File: src/rtl/mem_stage_ls_if.sv
// -----------------------------------------------------------------------------
// mem_stage_ls_if
// Memory-side bus of the load/store stage: a valid/ready request channel and a
// variable-latency read response channel.
//   master : the memory stage (drives requests, receives responses)
//   slave  : the memory / bus model
// Signals:
//   mem_req_valid / mem_req_ready   request handshake
//   mem_req_we                      request is a write
//   mem_req_addr                    aligned address (ADDR_W)
//   mem_req_be                      byte enables (DATA_W/8)
//   mem_req_wdata                   lane-replicated store data (DATA_W)
//   mem_resp_valid / mem_resp_rdata read response
// -----------------------------------------------------------------------------
interface mem_stage_ls_if #(
   parameter int DATA_W = 32,
   parameter int ADDR_W = 32
);
   localparam int BE_W = DATA_W / 8;

   logic              mem_req_valid;
   logic              mem_req_ready;
   logic              mem_req_we;
   logic [ADDR_W-1:0] mem_req_addr;
   logic [BE_W-1:0]   mem_req_be;
   logic [DATA_W-1:0] mem_req_wdata;
   logic              mem_resp_valid;
   logic [DATA_W-1:0] mem_resp_rdata;

   modport master (
      output mem_req_valid, mem_req_we, mem_req_addr, mem_req_be, mem_req_wdata,
      input  mem_req_ready, mem_resp_valid, mem_resp_rdata
   );

   modport slave (
      input  mem_req_valid, mem_req_we, mem_req_addr, mem_req_be, mem_req_wdata,
      output mem_req_ready, mem_resp_valid, mem_resp_rdata
   );
endinterface

File: src/rtl/mem_stage_ls.sv
// -----------------------------------------------------------------------------
// mem_stage_ls
// Pipeline memory stage: EX/MEM register, branch/jump redirect toward IF,
// byte/half/word(/dword when DATA_W=64) loads and stores over mem_stage_ls_if.
// stall_m is high while an access is in flight.
//
// Optional feature macro: MEM_STAGE_MISALIGN_TRAP_EN
//   defined   : misaligned accesses are not issued; misalign_m pulses and the
//               instruction retires with m_reg_write forced low.
//   undefined : misaligned addresses are aligned down and issued normally.
//
// Ports:
//   clk, rst_n                  clock, asynchronous active-low reset
//   ex_*                        instruction/controls from EX
//   if_pc_src, if_pc_branch_in  combinational redirect toward IF
//   mem                         request/response bus (master side)
//   misalign_m                  misaligned-access flag (feature only)
//   stall_m                     freeze IF/ID/EX
//   m_*                         registered results toward WB
// -----------------------------------------------------------------------------
module mem_stage_ls #(
   parameter int DATA_W     = 32,
   parameter int ADDR_W     = 32,
   parameter int REG_ADDR_W = 5,
   parameter int BE_W       = DATA_W / 8
) (
   input  logic                  clk,
   input  logic                  rst_n,
   input  logic                  ex_valid,
   input  logic                  ex_reg_write,
   input  logic                  ex_mem_to_reg,
   input  logic                  ex_mem_read,
   input  logic                  ex_mem_write,
   input  logic [1:0]            ex_size,
   input  logic                  ex_unsigned,
   input  logic [DATA_W-1:0]     ex_alu_out,
   input  logic [DATA_W-1:0]     ex_write_data,
   input  logic [REG_ADDR_W-1:0] ex_write_reg,
   input  logic                  ex_branch,
   input  logic                  ex_zero,
   input  logic [1:0]            ex_j_inst,
   input  logic [ADDR_W-1:0]     ex_pc_branch,
   input  logic [ADDR_W-1:0]     ex_jump_addr,
   output logic [1:0]            if_pc_src,
   output logic [ADDR_W-1:0]     if_pc_branch_in,
   mem_stage_ls_if.master        mem,
`ifdef MEM_STAGE_MISALIGN_TRAP_EN
   output logic                  misalign_m,
`endif
   output logic                  stall_m,
   output logic                  m_valid,
   output logic                  m_reg_write,
   output logic                  m_mem_to_reg,
   output logic [DATA_W-1:0]     m_alu_out,
   output logic [DATA_W-1:0]     m_read_data,
   output logic [REG_ADDR_W-1:0] m_write_reg
);
   localparam int OFFW = $clog2(BE_W);

   typedef enum logic [1:0] {S_IDLE, S_REQ, S_WAIT} state_t;

   // A dword request on a 32-bit datapath degrades to a word access.
   function automatic logic [1:0] eff_size(input logic [1:0] s);
      if (DATA_W == 32 && s == 2'b11) return 2'b10;
      return s;
   endfunction

   state_t                r_state, w_state_next;
   logic                  r_valid, r_reg_write, r_mem_to_reg, r_mem_write, r_unsigned;
   logic [1:0]            r_size;
   logic [DATA_W-1:0]     r_alu_out, r_write_data, r_read_data;
   logic [REG_ADDR_W-1:0] r_write_reg;

   logic                  w_gate, w_ex_memop, w_ex_misalign;
   logic [1:0]            w_size;
   logic [OFFW-1:0]       w_off;
   logic [BE_W-1:0]       w_be;
   logic [DATA_W-1:0]     w_wdata, w_lane_b, w_lane_h, w_lane_w, w_shifted, w_load_data;

   assign stall_m    = (r_state != S_IDLE);
   assign w_ex_memop = ex_valid & (ex_mem_read | ex_mem_write);

   // ---------------- redirect toward IF ----------------
   assign w_gate = ex_valid & ex_branch & ~stall_m;

   always_comb begin
      if_pc_src       = 2'b00;
      if_pc_branch_in = '0;
      if (w_gate & (ex_zero | (ex_j_inst != 2'b00))) if_pc_src = 2'b01;
      if (w_gate) begin
         if (ex_zero)                  if_pc_branch_in = ex_pc_branch;
         else if (ex_j_inst == 2'b11)  if_pc_branch_in = ex_alu_out[ADDR_W-1:0];
         else if (ex_j_inst != 2'b00)  if_pc_branch_in = ex_jump_addr;
      end
   end

   // ---------------- misalignment on the incoming instruction ----------------
`ifdef MEM_STAGE_MISALIGN_TRAP_EN
   logic            r_misalign;
   logic [OFFW-1:0] w_ex_off;
   assign w_ex_off = ex_alu_out[OFFW-1:0];

   always_comb begin
      w_ex_misalign = 1'b0;
      case (eff_size(ex_size))
         2'b00:   w_ex_misalign = 1'b0;
         2'b01:   w_ex_misalign = w_ex_off[0];
         2'b10:   w_ex_misalign = |w_ex_off[1:0];
         default: w_ex_misalign = |w_ex_off;
      endcase
      w_ex_misalign = w_ex_misalign & w_ex_memop;
   end

   assign misalign_m  = r_misalign;
   assign m_reg_write = r_reg_write & ~r_misalign;
`else
   assign w_ex_misalign = 1'b0;
   assign m_reg_write   = r_reg_write;
`endif

   // ---------------- FSM ----------------
   always_comb begin
      w_state_next = r_state;
      case (r_state)
         S_IDLE:  if (w_ex_memop & ~w_ex_misalign) w_state_next = S_REQ;
         S_REQ:   if (mem.mem_req_ready) w_state_next = r_mem_write ? S_IDLE : S_WAIT;
         S_WAIT:  if (mem.mem_resp_valid) w_state_next = S_IDLE;
         default: w_state_next = S_IDLE;
      endcase
   end

   // ---------------- request formation ----------------
   assign w_size = eff_size(r_size);

   // Lane offset with the bits below the access size cleared, so a
   // misaligned address is aligned down to its natural boundary.
   always_comb begin
      w_off = r_alu_out[OFFW-1:0];
      case (w_size)
         2'b00:   w_off = r_alu_out[OFFW-1:0];
         2'b01:   w_off = r_alu_out[OFFW-1:0] & ~OFFW'(1);
         2'b10:   w_off = r_alu_out[OFFW-1:0] & ~OFFW'(3);
         default: w_off = '0;
      endcase
   end

   always_comb begin
      w_be = '1;
      case (w_size)
         2'b00:   w_be = BE_W'(1)  << w_off;
         2'b01:   w_be = BE_W'(3)  << w_off;
         2'b10:   w_be = BE_W'(15) << w_off;
         default: w_be = '1;
      endcase
   end

   // Replicate the right-aligned store data into every lane of its size.
   for (genvar gi = 0; gi < BE_W; gi++) begin : g_lane
      assign w_lane_b[gi*8 +: 8] = r_write_data[7:0];
      assign w_lane_h[gi*8 +: 8] = r_write_data[(gi%2)*8 +: 8];
      assign w_lane_w[gi*8 +: 8] = r_write_data[(gi%4)*8 +: 8];
   end

   always_comb begin
      w_wdata = r_write_data;
      case (w_size)
         2'b00:   w_wdata = w_lane_b;
         2'b01:   w_wdata = w_lane_h;
         2'b10:   w_wdata = w_lane_w;
         default: w_wdata = r_write_data;
      endcase
   end

   assign mem.mem_req_valid = (r_state == S_REQ);
   assign mem.mem_req_we    = r_mem_write;
   assign mem.mem_req_addr  = {r_alu_out[ADDR_W-1:OFFW], {OFFW{1'b0}}};
   assign mem.mem_req_be    = w_be;
   assign mem.mem_req_wdata = w_wdata;

   // ---------------- load extraction ----------------
   assign w_shifted = mem.mem_resp_rdata >> {w_off, 3'b000};

   always_comb begin
      w_load_data = w_shifted;
      case (w_size)
         2'b00:   w_load_data = r_unsigned ? DATA_W'(w_shifted[7:0])
                                           : DATA_W'($signed(w_shifted[7:0]));
         2'b01:   w_load_data = r_unsigned ? DATA_W'(w_shifted[15:0])
                                           : DATA_W'($signed(w_shifted[15:0]));
         2'b10:   w_load_data = r_unsigned ? DATA_W'(w_shifted[31:0])
                                           : DATA_W'($signed(w_shifted[31:0]));
         default: w_load_data = w_shifted;
      endcase
   end

   // ---------------- registers ----------------
   always_ff @(posedge clk or negedge rst_n) begin
      if (!rst_n) begin
         r_state      <= S_IDLE;
         r_valid      <= 1'b0;
         r_reg_write  <= 1'b0;
         r_mem_to_reg <= 1'b0;
         r_mem_write  <= 1'b0;
         r_unsigned   <= 1'b0;
         r_size       <= 2'b00;
         r_alu_out    <= '0;
         r_write_data <= '0;
         r_write_reg  <= '0;
         r_read_data  <= '0;
`ifdef MEM_STAGE_MISALIGN_TRAP_EN
         r_misalign   <= 1'b0;
`endif
      end else begin
         r_state <= w_state_next;
         if (!stall_m) begin
            r_valid      <= ex_valid;
            r_reg_write  <= ex_reg_write;
            r_mem_to_reg <= ex_mem_to_reg;
            r_mem_write  <= ex_mem_write;
            r_unsigned   <= ex_unsigned;
            r_size       <= ex_size;
            r_alu_out    <= ex_alu_out;
            r_write_data <= ex_write_data;
            r_write_reg  <= ex_write_reg;
`ifdef MEM_STAGE_MISALIGN_TRAP_EN
            r_misalign   <= w_ex_misalign;
`endif
         end
         // Only a response in WAIT is accepted; one arriving in REQ or IDLE is dropped.
         if (r_state == S_WAIT && mem.mem_resp_valid) r_read_data <= w_load_data;
      end
   end

   assign m_valid      = r_valid & (r_state == S_IDLE);
   assign m_mem_to_reg = r_mem_to_reg;
   assign m_alu_out    = r_alu_out;
   assign m_read_data  = r_read_data;
   assign m_write_reg  = r_write_reg;
endmodule

File: src/flat_wrapper.sv
// flat-port wrapper written by rule: the top's interface ports become plain ports
module mem_stage_ls_flat 
#(
   parameter int DATA_W     = 32,
   parameter int ADDR_W     = 32,
   parameter int REG_ADDR_W = 5,
   parameter int BE_W       = DATA_W / 8
)
  (clk, rst_n, ex_valid, ex_reg_write, ex_mem_to_reg, ex_mem_read, ex_mem_write, ex_size, ex_unsigned, ex_alu_out, ex_write_data, ex_write_reg, ex_branch, ex_zero, ex_j_inst, ex_pc_branch, ex_jump_addr, if_pc_src, if_pc_branch_in, stall_m, m_valid, m_reg_write, m_mem_to_reg, m_alu_out, m_read_data, m_write_reg, mem_mem_req_valid, mem_mem_req_we, mem_mem_req_addr, mem_mem_req_be, mem_mem_req_wdata, mem_mem_req_ready, mem_mem_resp_valid, mem_mem_resp_rdata);
  mem_stage_ls_if #(.DATA_W(DATA_W), .ADDR_W(ADDR_W)) mem_i ();
  input  logic clk;
  input  logic rst_n;
  input  logic ex_valid;
  input  logic ex_reg_write;
  input  logic ex_mem_to_reg;
  input  logic ex_mem_read;
  input  logic ex_mem_write;
  input  logic [1:0] ex_size;
  input  logic ex_unsigned;
  input  logic [DATA_W-1:0] ex_alu_out;
  input  logic [DATA_W-1:0] ex_write_data;
  input  logic [REG_ADDR_W-1:0] ex_write_reg;
  input  logic ex_branch;
  input  logic ex_zero;
  input  logic [1:0] ex_j_inst;
  input  logic [ADDR_W-1:0] ex_pc_branch;
  input  logic [ADDR_W-1:0] ex_jump_addr;
  output logic [1:0] if_pc_src;
  output logic [ADDR_W-1:0] if_pc_branch_in;
  output logic stall_m;
  output logic m_valid;
  output logic m_reg_write;
  output logic m_mem_to_reg;
  output logic [DATA_W-1:0] m_alu_out;
  output logic [DATA_W-1:0] m_read_data;
  output logic [REG_ADDR_W-1:0] m_write_reg;
  output wire logic [$bits(mem_i.mem_req_valid)-1:0] mem_mem_req_valid;
  output wire logic [$bits(mem_i.mem_req_we)-1:0] mem_mem_req_we;
  output wire logic [$bits(mem_i.mem_req_addr)-1:0] mem_mem_req_addr;
  output wire logic [$bits(mem_i.mem_req_be)-1:0] mem_mem_req_be;
  output wire logic [$bits(mem_i.mem_req_wdata)-1:0] mem_mem_req_wdata;
  input wire logic [$bits(mem_i.mem_req_ready)-1:0] mem_mem_req_ready;
  input wire logic [$bits(mem_i.mem_resp_valid)-1:0] mem_mem_resp_valid;
  input wire logic [$bits(mem_i.mem_resp_rdata)-1:0] mem_mem_resp_rdata;
  assign mem_mem_req_valid = mem_i.mem_req_valid;
  assign mem_mem_req_we = mem_i.mem_req_we;
  assign mem_mem_req_addr = mem_i.mem_req_addr;
  assign mem_mem_req_be = mem_i.mem_req_be;
  assign mem_mem_req_wdata = mem_i.mem_req_wdata;
  assign mem_i.mem_req_ready = mem_mem_req_ready;
  assign mem_i.mem_resp_valid = mem_mem_resp_valid;
  assign mem_i.mem_resp_rdata = mem_mem_resp_rdata;
  mem_stage_ls #(.DATA_W(DATA_W), .ADDR_W(ADDR_W), .REG_ADDR_W(REG_ADDR_W), .BE_W(BE_W)) u_core (.clk(clk), .rst_n(rst_n), .ex_valid(ex_valid), .ex_reg_write(ex_reg_write), .ex_mem_to_reg(ex_mem_to_reg), .ex_mem_read(ex_mem_read), .ex_mem_write(ex_mem_write), .ex_size(ex_size), .ex_unsigned(ex_unsigned), .ex_alu_out(ex_alu_out), .ex_write_data(ex_write_data), .ex_write_reg(ex_write_reg), .ex_branch(ex_branch), .ex_zero(ex_zero), .ex_j_inst(ex_j_inst), .ex_pc_branch(ex_pc_branch), .ex_jump_addr(ex_jump_addr), .if_pc_src(if_pc_src), .if_pc_branch_in(if_pc_branch_in), .mem(mem_i), .stall_m(stall_m), .m_valid(m_valid), .m_reg_write(m_reg_write), .m_mem_to_reg(m_mem_to_reg), .m_alu_out(m_alu_out), .m_read_data(m_read_data), .m_write_reg(m_write_reg));
endmodule
File: config.mk
export PLATFORM = asap7
export DESIGN_NAME = mem_stage_ls_flat
export DESIGN_NICKNAME = d
export VERILOG_FILES = /design/src/rtl/mem_stage_ls_if.sv /design/src/rtl/mem_stage_ls.sv /design/src/flat_wrapper.sv
export SDC_FILE = /design/constraint.sdc
export NUM_CORES = 1
export LEC_CHECK = 0
export BUFFER_PORTS_ARGS = -buffer_cell BUFx4_ASAP7_75t_R
export CORE_MARGIN = 1
export CORE_UTILIZATION = 50
export CORNER = BC
export CTS_BUF_LIST = BUFx4_ASAP7_75t_R BUFx8_ASAP7_75t_R
export DETAILED_ROUTE_END_ITERATION = 8
export PLACE_DENSITY = 0.87
export SETUP_SLACK_MARGIN = 30.0
export SKIP_LAST_GASP = 1
export SLEW_MARGIN = 40
export SYNTH_ARGS = -nofsm -noshare
export SYNTH_HDL_FRONTEND = slang
export SYNTH_SLANG_ARGS = --single-unit
File: constraint.sdc
# times in ps, capacitances in fF
create_clock -name clk -period 210 [get_ports clk]
set_input_delay 10.5 -clock clk [delete_from_list [all_inputs] [get_ports clk]]
set_output_delay 10.5 -clock clk [all_outputs]
set_load 10 [all_outputs]
Word-level counts from Yosys, hierarchy flattened. Index checks and enable logic that the tools add are counted. Widths: inputs -> output; s select.

Logic and storage cells: 57. Bits in registers: 110. Bits of input ports: 181. Output and inout port bits: 177.

Bitwise operators: 8. Mux-type cells: 19. Shifts and indexed selects: 4. Reduce and logical (&&, ||, !) cells: 6. Equality and inequality tests: 9.

Operator list (number): $mux 32 (6); $pmux 32 s2 (2); $shr 32x5->32 (1); $mux 2 (6); $pmux 4 s3 (1); $eq 2x2->1 const B (4); $pmux 2 s3 (1); $and 1x1->1 (5); $eq 2x1->1 const B (2); $logic_not 2->1 (2); $ne 2x1->1 const B (2); $pmux 2 s2 (1); $reduce_bool 2->1 (2); $shl 1x2->4 const A (1); $shl 2x2->4 const A (1); $shl 4x2->4 const A (1); $reduce_and 3->1 (1); $mux 1 (2); $ne 2x2->1 const B (1); $or 1x1->1 (2); $logic_and 1x1->1 (1); $not 1->1 (1).

Logic depth before layout (Yosys ltp). Gate-level depths: netlist of the first run.

Depth after elaboration: 8. Mapped depth: 8. Depth with buffers taken out: 5.

Least setup slack after synthesis of the first run. Ideal clock, no wire load.

Path kind: flip-flop to flip-flop. Start: reg u_core.r_alu_out[0], in the netlist u_core.m_alu_out[0]. End: reg u_core.r_read_data[11], in the netlist u_core.m_read_data[11]. Path buffers: 1. Data required time: 194.5 ps. Arrival time: 184.9 ps. Stages on the path, launching flop included: 6. Setup slack: 9.6 ps. Clock period less this slack: 200.4 ps. Setup time: 15.5 ps. Cell sequence: DFFASRHQNx1 -> INVx1 -> AO221x1 -> AOI21x1 -> BUFx6f -> AOI22x1.

Longest elaborated chain between the ends: 4. Elaborated cells on any way between the ends: 5. Those cells by class: shift (1); mux (4).

RTL lines: start, declared (line mem_stage_ls.sv:71) `logic [DATA_W-1:0] r_alu_out, r_write_data, r_read_data;`; start signal, assigned (line mem_stage_ls.sv:222) `r_alu_out <= ex_alu_out;`; $pmux 2 s2 (*) (line mem_stage_ls.sv:139) `case (w_size)`; $shr 32x5->32 (*) (line mem_stage_ls.sv:181) `assign w_shifted = mem.mem_resp_rdata >> {w_off, 3'b000};`; $mux 32, on equally long branches (line mem_stage_ls.sv:186, mem_stage_ls.sv:188); $pmux 32 s2 (*) (line mem_stage_ls.sv:185) `case (w_size)`; end signal, assigned (line mem_stage_ls.sv:230) `if (r_state == S_WAIT && mem.mem_resp_valid) r_read_data <= w_load_data;`; end, declared (line mem_stage_ls.sv:71).

Every way passes the cells marked *; elsewhere a longest branch is shown, timed or not. A chain may end at the register's enable or synchronous reset.

Worst setup path in the final report of the first run.
Start: reg u_core.r_state[1]. End: out if_pc_branch_in[6].

Longest elaborated chain between the ends: 4.

RTL lines: start, declared (line mem_stage_ls.sv:68) `state_t r_state, w_state_next;`; start signal, assigned (line mem_stage_ls.sv:214) `r_state <= w_state_next;`; $reduce_bool 2->1 (line mem_stage_ls.sv:80) `assign stall_m = (r_state != S_IDLE);`; $not 1->1 (line mem_stage_ls.sv:84) `assign w_gate = ex_valid & ex_branch & ~stall_m;`; $and 1x1->1 (line mem_stage_ls.sv:84); $mux 32 (line mem_stage_ls.sv:90) `if (w_gate) begin`; end, declared (line flat_wrapper.sv:29) `output logic [ADDR_W-1:0] if_pc_branch_in;`.

No other way between the ends.

==> results of run 1 <==
[power groups by stage]
stage	combinational [mW]	clock, mW	sequential (mW)
final	6.80	0.411	1.65
after global routing	6.90	0.427	1.67
after CTS	6.45	0.401	1.62
after detailed placement	5.61	0	1.64
after global placement	5.58	0	1.63
after floorplan	4.34	0	1.60
[critical path: stages, from the launching register on]
cell         delay [ps]
DFFASRHQNx1          49
AND2x4               19
AND3x4               22
BUFx6f               18
OA211x2              28
BUFx6f               17
[metrics by stage]
step | hold WS (ps) | util, % | std cells | total power, mW
finish | 1.67 | 86.8 | 1517 | 8.87
global route | 0.445 | 86.8 | 1517 | 9.00
CTS | 0.133 | 85.1 | 1498 | 8.47
detailed placement | 23.1 | 70.7 | 1225 | 7.25
global placement | 22.8 | 70.7 | 1225 | 7.21
floorplan | -6.40 | - | 851 | 5.94
[cells in the final DEF, fill, tap and decap left out, drive strengths merged]
| cell | instances |
|---|---|
| AND2 | 9 |
| AND3 | 85 |
| AND4 | 1 |
| AO21 | 118 |
| AO221 | 40 |
| AO32 | 1 |
| AOI21 | 17 |
| AOI22 | 24 |
| BUF | 660 |
| DFFASRHQN | 110 |
| INV | 126 |
| NAND2 | 37 |
| NOR2 | 3 |
| OA21 | 18 |
| OA211 | 50 |
| OR3 | 2 |
| TIEHI | 110 |
| TIELO | 3 |
| XOR2 | 1 |
[cells by family after synthesis]
logic type                count (synthesis)
and+or+nand+nor                         137
AOI/OAI and AO/OA                       268
other                                     2
buffers and inverters                   222
DFF                                     110
xor gates and xnor gates                  1
[worst max-delay path by stage]
| stage | depth (start not counted) | endpoint | startpoint |
|---|---|---|---|
| after floorplan | 5 | mem_mem_req_be[2] | u_core.r_size[1]$_DFFE_PN0N_ |
| after global routing | 5 | if_pc_branch_in[6] | u_core.r_state[1]$_DFFE_PN0P_ |
| after CTS | 5 | if_pc_branch_in[27] | u_core.r_state[0]$_DFFE_PN0P_ |
| final | 5 | if_pc_branch_in[6] | u_core.r_state[1]$_DFFE_PN0P_ |
| after detailed placement | 5 | if_pc_branch_in[8] | u_core.r_state[1]$_DFFE_PN0P_ |
| after global placement | 5 | if_pc_branch_in[0] | u_core.r_state[1]$_DFFE_PN0P_ |
[metal layers]
layer	track usage (%)	vias up	routed length (um)	share of wire, %
M7	0	-	8	0.20
M6	0	4	0	0
M5	8.31	8	334	8.1
M4	7.94	307	759	19
M2	36.8	5621	1040	25
M3	37.4	1570	1960	48
M1	-	3739	-	-
[area by class of cell]
class                           instances  share of cell area (%)
Timing Repair Buffer                  650                    39.6
Multi-Input combinational cell        406                    26.2
Sequential cell                       110                    25.2
Inverter                              119                    3.29
Tie cell                              113                    2.98
Tap cell                              102                    1.79
Clock buffer                           10                   0.660
Clock inverter                          6                   0.255
Timing Repair inverter                  1                  0.0528
[repair_timing]
action	CTS	global route
gates resized for setup	218	35
setup buffers	36	16
hold endpoints to repair	137	2
cloned	21	1
setup endpoints to repair	97	150
hold buffers	200	2
pin swaps	29	28
==> flow_metrics.tcl, run 1 <==
set metrics [dict create \
    run_status "complete, but fails checks" \
    violations "setup timing" \
    final_layout_size_suffix_gt1_share_pct 55.3 \
    fin_setup_tns_ps -280 \
    fin_crit_ps 219 \
    die_x_um 15.9 \
    hold_path.startpoint "mem_mem_resp_rdata[13]" \
    p_switching_mw 4.59 \
    pwr-share-seq_pct 18.7 \
    ys_seq_area_share_pct 43.1 \
    numCtsBuffers 9 \
    end_kind "output port" \
    yosys.area.top_type_share_pct 43.1 \
    cts_num_sinks 110 \
    syn_area_sq_um 96.7 \
    portBuffers 354 \
    drt_iter0_drc 455 \
    critPathLaunchType "flop" \
    reg2reg_setup_slack_ps -1 \
    cts_tree "done" \
    place_ws_ps 21.3 \
    grt_use_total_pct 18.4 \
    finalSetupViolCount 56 \
    rr_endpoint "u_core.m_read_data[24]$_DFFE_PN0P_" \
    grt_pass1_vias 10381 \
    synth_cells 740 \
    synth_compound_area_share_pct 30.4 \
    synth.distinct_cells 25 \
    synthTopCellsByArea "DFFASRHQNx1, AO21x1, AND3x1" \
    post_dp_cell_area_sq_um 135 \
    internal-power_mw 4.28 \
    core.rowCount 51 \
    tightest_slew_ps 128 \
    holdCritPathClass "input pin to flop" \
    design_area_sq_um 166 \
    grt_pass1_wl_um 5730 \
    timing.rr.start "u_core.r_size[1]$_DFFE_PN0N_" \
    multi_input_area_sq_um 43.5 \
    htreeDepth 3 \
    yosys-top-cells-count "AO21x1, INVx1, DFFASRHQNx1" \
    clock_power_share_pct 4.6 \
    post-route-period-util_pct 104 \
    cts-root-buf "BUFx4" \
    gp_congestion 0.656 \
    synth_top_cell_by_area "DFFASRHQNx1" \
    synth_comb_area_leader "compound AO/OA/AOI/OAI gates" \
    dr.pass1.iters 4 \
    hpwl_um 2340 \
    cts.reportedPaths.clkPinSlew_ps 23 \
    avgRoutedWirePerCell_um 2.70 \
    syn_avg_cell_area_sq_um 0.131 \
    ys.flop_type "DFFASRHQNx1" \
    power_switching_share_pct 51.7 \
    drv_cap 0 \
    synth_simple_gate_area_share_pct 12.5 \
    n_fill_cell 597 \
    die_h_um 15.9 \
    yosys_warnings 1 \
    avgViaCountPerCell 7.42 \
    core_area_sq_um 191 \
    slew_headroom_pct 60.1 \
    peakVddDrop_v 0.0156 \
    synth-seq-cells 110 \
    whs_path_depth 5 \
    critPathMaxFanout 8 \
    fmax_mhz 4570 \
    hold_viol 0 \
    die-area_sq_um 253 \
    clk_path_buf_depth 2 \
    p_leak_nw 98.3 \
    io_pins 358 \
    path_class "flop to output port" \
    start_util_pct 50.6 \
    antennaDiodeCount 0 \
    whs_endpoint "u_core.m_read_data[13]$_DFFE_PN0P_" \
    comb_power_share_pct 76.7 \
    totalWireLength_um 4100 \
    overflow 0 \
    synthXorXnorAreaFrac_pct 0.166 \
    via_count 11249 \
    ant_nets 0 \
    clock_latency_ps 51 \
    grt_max_degree 41 \
    regArea_sq_um 41.7 \
    grt_setup_unrepaired "yes" \
    postSynth.asyncResetShare_pct 100 \
    power_density_mw_per_mm2 53500 \
    cp.arrival_ps 208 \
    final_max_slew_viol_count 0 \
    skew_ps 3.45 \
    synthAdderAreaFrac_pct 0 \
    nets 1591 \
    reg2reg_depth 8 \
    drc_errors 0 \
    worst_slack_ps -8.64 \
    syn_to_final_growth_pct 71.5 \
    required_ps 200 \
]
(Power assumes the default switching activity.)
==> run 2, diff against run 1 <==
--- a/config.mk
+++ b/config.mk
@@ -7,11 +7,10 @@
 export LEC_CHECK = 0
 export BUFFER_PORTS_ARGS = -buffer_cell BUFx4_ASAP7_75t_R
 export CORE_MARGIN = 1
-export CORE_UTILIZATION = 50
+export CORE_UTILIZATION = 49
 export CORNER = BC
-export CTS_BUF_LIST = BUFx4_ASAP7_75t_R BUFx8_ASAP7_75t_R
 export DETAILED_ROUTE_END_ITERATION = 8
-export PLACE_DENSITY = 0.87
+export PLACE_DENSITY = 0.86
 export SETUP_SLACK_MARGIN = 30.0
 export SKIP_LAST_GASP = 1
 export SLEW_MARGIN = 40
==> run 2 against run 1 <==
Net effect:
- the flow still finishes with violations (setup timing)
- sequential cell count did not move
- cell count fell by 0.73%
- non-clock buffer count fell by 10
- count of clock-buffer cells in the layout rose by 3
- first-iteration DRC count fell by 12%
- largest power group unchanged
==> flow_metrics.tcl, run 2 (synthesized netlist as in run 1, its figures left out) <==
set metrics [dict create \
    run_status "complete, but fails checks" \
    violations "setup timing" \
    peakVddDrop_v 0.0149 \
    drv_cap 0 \
    core.rowCount 51 \
    layout_commonest_cell "BUFx4" \
    post-route-period-util_pct 103 \
    grt_use_total_pct 17.4 \
    cts_tree "done" \
    clock_power_share_pct 5.7 \
    die-area_sq_um 257 \
    required_ps 200 \
    internal-power_mw 4.41 \
    fin_crit_ps 216 \
    reg2reg_setup_slack_ps -5 \
    die_h_um 16.0 \
    drt_iter0_drc 399 \
    cp.arrival_ps 206 \
    fin_setup_tns_ps -186 \
    syn_to_final_growth_pct 72.7 \
    core_area_sq_um 193 \
    io_pins 358 \
    mostFrequentLayoutCells "BUFx4, BUFx2, INVx1, DFFASRHQNx1, TIEHIx1" \
    totalWireLength_um 3980 \
    overflow 0 \
    grt_pass1_wl_um 5660 \
    power_switching_share_pct 50.7 \
    final_max_slew_viol_count 0 \
    skew_ps 3.54 \
    critPathLaunchType "flop" \
    n_fill_cell 643 \
    clk_path_buf_depth 2 \
    final_layout_size_suffix_gt1_share_pct 54.6 \
    power_mw 8.95 \
    end_kind "output port" \
    p_leak_nw 100 \
    grt_max_degree 60 \
    dr.pass1.iters 4 \
    finalSetupViolCount 59 \
    drc_errors 0 \
    die_x_um 16.0 \
    avgRoutedWirePerCell_um 2.64 \
    ant_nets 0 \
    worst_slack_ps -6.02 \
    via_count 11045 \
    tightest_slew_ps 92.3 \
    cts_num_sinks 110 \
    critPathMaxFanout 8 \
    start_util_pct 50.2 \
    cts.reportedPaths.clkPinSlew_ps 23 \
    fmax_mhz 4630 \
    numCtsBuffers 9 \
    grt_pass1_vias 10363 \
    nets 1580 \
    p_switching_mw 4.54 \
    place_ws_ps 13.9 \
    holdCritPathClass "input pin to flop" \
    pwr-share-seq_pct 18.4 \
    grt_setup_unrepaired "yes" \
    path_class "flop to output port" \
    hpwl_um 2340 \
    portBuffers 354 \
    fin_hold_ws_ps 3.40 \
    avgViaCountPerCell 7.33 \
    htreeDepth 3 \
    clock_latency_ps 51 \
    power_density_mw_per_mm2 53600 \
    comb_power_share_pct 75.9 \
    cts-root-buf "BUFx4" \
    hold_viol 0 \
    post-route-util_pct 86.7 \
    slew_headroom_pct 71.1 \
    antennaDiodeCount 0 \
    gp_congestion 0.616 \
]
run 2: cell count changes in the layout (fill, tap and decap cells not counted), moves of 2 or more:
cell,before,now
NAND2x2,21,16
NAND2x1,16,21
BUFx6f,94,92
BUFx12f,7,16
BUFx3,44,29
BUFx4f,5,3
BUFx12,0,3
BUFx16f,1,3
INVx2,4,2
BUFx4,301,299
run 2: final timing paths:
kind	cells past startpoint	startpoint	end
max in group asynchronous	7	rst_n	u_core.m_alu_out[16]$_DFFE_PN0N_
min in group asynchronous	5	rst_n	u_core.m_read_data[22]$_DFFE_PN0P_
max	6	u_core.r_size[0]$_DFFE_PN0N_	mem_mem_req_wdata[14]
max reg2reg	9	u_core.r_size[1]$_DFFE_PN0N_	u_core.m_read_data[30]$_DFFE_PN0P_
min	4	ex_valid	u_core.r_valid$_DFFE_PN0N_
min reg2reg	1	u_core.m_read_data[29]$_DFFE_PN0P_	u_core.m_read_data[29]$_DFFE_PN0P_
run 2: power by group through the flow:
| stage | Combinational [mW] | Sequential, mW | Clock, mW |
|---|---|---|---|
| 4_1_cts | 6.29 | 1.63 | 0.497 |
| 6_report | 6.80 | 1.65 | 0.508 |
| 5_1_grt | 6.91 | 1.66 | 0.522 |
| 3_5_place_dp | 5.62 | 1.64 | 0 |
| 3_3_place_gp | 5.59 | 1.63 | 0 |
| 2_1_floorplan | 4.34 | 1.60 | 0 |
run 2: metrics by stage:
stage / cell area (sq um) / cells
CTS: 161 / 1477
floorplan: 102 / 851
global route: 167 / 1506
finish: 167 / 1506
global placement: 135 / 1224
detailed placement: 135 / 1224
run 2: layer usage:
metal	global-route usage, %	wire, um	vias up
M1	-	-	3717
M2	34.9	1050	5593
M3	35.6	2000	1455
M4	6.82	672	276
M5	7.88	262	2
M6	0	0	2
M7	0	0	-
run 2: cell type report:
type | count | area [sq um] | share of cell area, %
Inverter | 119 | 5.38 | 3.22
Tap cell | 102 | 2.97 | 1.78
Timing Repair Buffer | 640 | 66.6 | 39.9
Clock buffer | 13 | 1.79 | 1.07
Multi-Input combinational cell | 406 | 43.2 | 25.9
Tie cell | 113 | 4.94 | 2.96
Sequential cell | 110 | 41.7 | 25.0
Clock inverter | 3 | 0.262 | 0.157
run 2: worst max-delay path, cell delays in order (launching register included):
cell and delay [ps]:
DFFASRHQNx1 49, BUFx3 18, AND2x4 18, BUFx12f 16, NAND2x2 11, OA21x2 19, BUFx6f 16
run 2: what timing repair did:
action / in CTS / in global routing
setup buffers: 23 / 19
cloned: 13 / 6
hold endpoints to repair: 161 / 2
endpoints found under the setup margin: 152 / 159
hold buffers: 201 / 2
resized for setup: 190 / 69
pin swaps: 15 / 35
==> run 3, diff against run 2 <==
--- a/config.mk
+++ b/config.mk
@@ -6,11 +6,13 @@
 export NUM_CORES = 1
 export LEC_CHECK = 0
 export BUFFER_PORTS_ARGS = -buffer_cell BUFx4_ASAP7_75t_R
+export CELL_PAD_IN_SITES_DETAIL_PLACEMENT = 0
+export CELL_PAD_IN_SITES_GLOBAL_PLACEMENT = 1
 export CORE_MARGIN = 1
-export CORE_UTILIZATION = 49
+export CORE_UTILIZATION = 36
 export CORNER = BC
 export DETAILED_ROUTE_END_ITERATION = 8
-export PLACE_DENSITY = 0.86
+export PLACE_DENSITY = 0.85
 export SETUP_SLACK_MARGIN = 30.0
 export SKIP_LAST_GASP = 1
 export SLEW_MARGIN = 40
==> run 3 against run 2 <==
Net effect:
- the run still ends with setup timing unresolved
- sequential power is essentially flat
- total power decreased by 5.2%
- fmax decreased by 0.35%
==> flow_metrics.tcl, run 3 (synthesized netlist as in run 1, its figures left out) <==
set metrics [dict create \
    run_status "complete, but fails checks" \
    violations "setup timing" \
    hpwl_um 2450 \
    finalSetupViolCount 80 \
    skew_ps 3.39 \
    whs_path_depth 4 \
    dr.pass1.iters 4 \
    whs_endpoint "u_core.r_valid$_DFFE_PN0N_" \
    place_ws_ps 20.5 \
    n_fill_cell 1400 \
    grt_use_total_pct 12.2 \
    die_x_um 18.4 \
    cp.arrival_ps 206 \
    power_mw 8.49 \
    post_dp_cell_area_sq_um 136 \
    drc_errors 0 \
    start_util_pct 36.6 \
    regArea_sq_um 41.7 \
    cts_tree "done" \
    die-area_sq_um 338 \
    avgRoutedWirePerCell_um 2.32 \
    design_area_sq_um 164 \
    cts_num_sinks 110 \
    power_density_mw_per_mm2 51800 \
    path_class "flop to output port" \
    final_layout_size_suffix_gt1_share_pct 54.0 \
    fin_hold_ws_ps 2.05 \
    dp_cells 1244 \
    io_pins 358 \
    antennaDiodeCount 0 \
    timing.rr.start "u_core.r_size[1]$_DFFE_PN0N_" \
    overflow 0 \
    nets 1568 \
    reg2reg_setup_slack_ps -6 \
    htreeDepth 3 \
    final_max_slew_viol_count 0 \
    layout_commonest_cell "BUFx4" \
    worst_slack_ps -6.77 \
    critPathMaxFanout 8 \
    mostFrequentLayoutCells "BUFx4, BUFx2, INVx1, DFFASRHQNx1, TIEHIx1" \
    fin_setup_tns_ps -274 \
    fmax_mhz 4610 \
    cts-root-buf "BUFx4" \
    hold_viol 0 \
    core.rowCount 60 \
    grt-busiest-layer "M2" \
    drv_cap 0 \
    grt_pass1_wl_um 5230 \
    grt_setup_unrepaired "yes" \
    ant_nets 0 \
    layoutNonFillerInstCount 1512 \
    tightest_slew_ps 105 \
    post-route-period-util_pct 103 \
    avgViaCountPerCell 6.71 \
    cts.reportedPaths.clkPinSlew_ps 24 \
    grt_max_degree 77 \
    syn_to_final_growth_pct 69.6 \
    core_area_sq_um 264 \
    slew_headroom_pct 67.3 \
    post-route-util_pct 62.0 \
    rr_endpoint "u_core.m_read_data[21]$_DFFE_PN0P_" \
    critPathLaunchType "flop" \
    grt_pass1_vias 9519 \
    numCtsBuffers 9 \
    gp_congestion 0.602 \
    end_kind "output port" \
    grt_use_m3_pct 23.7 \
    drt_iter0_drc 320 \
    reg2reg_depth 8 \
    holdCritPathClass "input pin to flop" \
    peakVddDrop_v 0.0180 \
    multi_input_area_sq_um 43.0 \
    required_ps 200 \
    clock_latency_ps 51 \
    totalWireLength_um 3510 \
    hold_path.startpoint "ex_valid" \
    portBuffers 354 \
    fin_crit_ps 217 \
    p_leak_nw 95.6 \
    clk_path_buf_depth 2 \
    via_count 10150 \
    m4_usage_pct 5.76 \
    die_h_um 18.4 \
    m2_usage_pct 26.6 \
]
==> run 3: timing repair <==
action / CTS / global route
pin swaps: 29 / 19
setup buffers: 24 / 5
endpoints found under the setup margin: 97 / 139
hold buffers: 202 / 3
resized for setup: 198 / 17
endpoints found under the hold margin: 158 / 3
cloned: 15 / 1
==> run 3: how the worst max path moves through the flow <==
| stage | startpoint | to | slack (ps) | cells after the start |
|---|---|---|---|---|
| finish | u_core.r_state[0]$_DFFE_PN0P_ | if_pc_branch_in[8] | -7 | 5 |
| global route | u_core.r_state[0]$_DFFE_PN0P_ | if_pc_branch_in[8] | -13 | 5 |
| CTS | u_core.r_size[0]$_DFFE_PN0N_ | mem_mem_req_wdata[26] | -6 | 5 |
| detailed placement | u_core.r_state[1]$_DFFE_PN0P_ | u_core.m_read_data[29]$_DFFE_PN0P_ | 20 | 4 |
| global placement | u_core.r_state[1]$_DFFE_PN0P_ | u_core.m_read_data[21]$_DFFE_PN0P_ | 23 | 4 |
| floorplan | u_core.r_size[1]$_DFFE_PN0N_ | mem_mem_req_be[2] | 25 | 5 |
==> run 3: layout make-up <==
class                      instances  area share [%]
clock buffer                       9           0.560
clock inverter                     7           0.685
inverter                         119            3.26
multi-input combinational        406            26.2
sequential                       110            25.4
tap                              120            2.13
tie                              113            3.02
timing repair buffer             628            38.7
==> run 3: per-layer routing <==
metal	share of wire, %	wire length [um]
M7	0	0
M6	0	0
M5	5.1	179
M4	15	524
M3	46	1630
M2	33	1170
==> run 3: power by group <==
| group | total [mW] | switching, mW | internal [mW] |
|---|---|---|---|
| clock | 0.439 | 0.304 | 0.134 |
| combinational | 6.41 | 3.83 | 2.58 |
| sequential | 1.64 | 0.258 | 1.38 |
| total | 8.49 | 4.39 | 4.09 |
==> run 3: worst max-delay path: stages, from the launching register on <==
cell	delay (ps)
DFFASRHQNx1	48
AND2x4	19
AND3x4	21
BUFx6f	17
OA211x2	28
BUFx6f	17
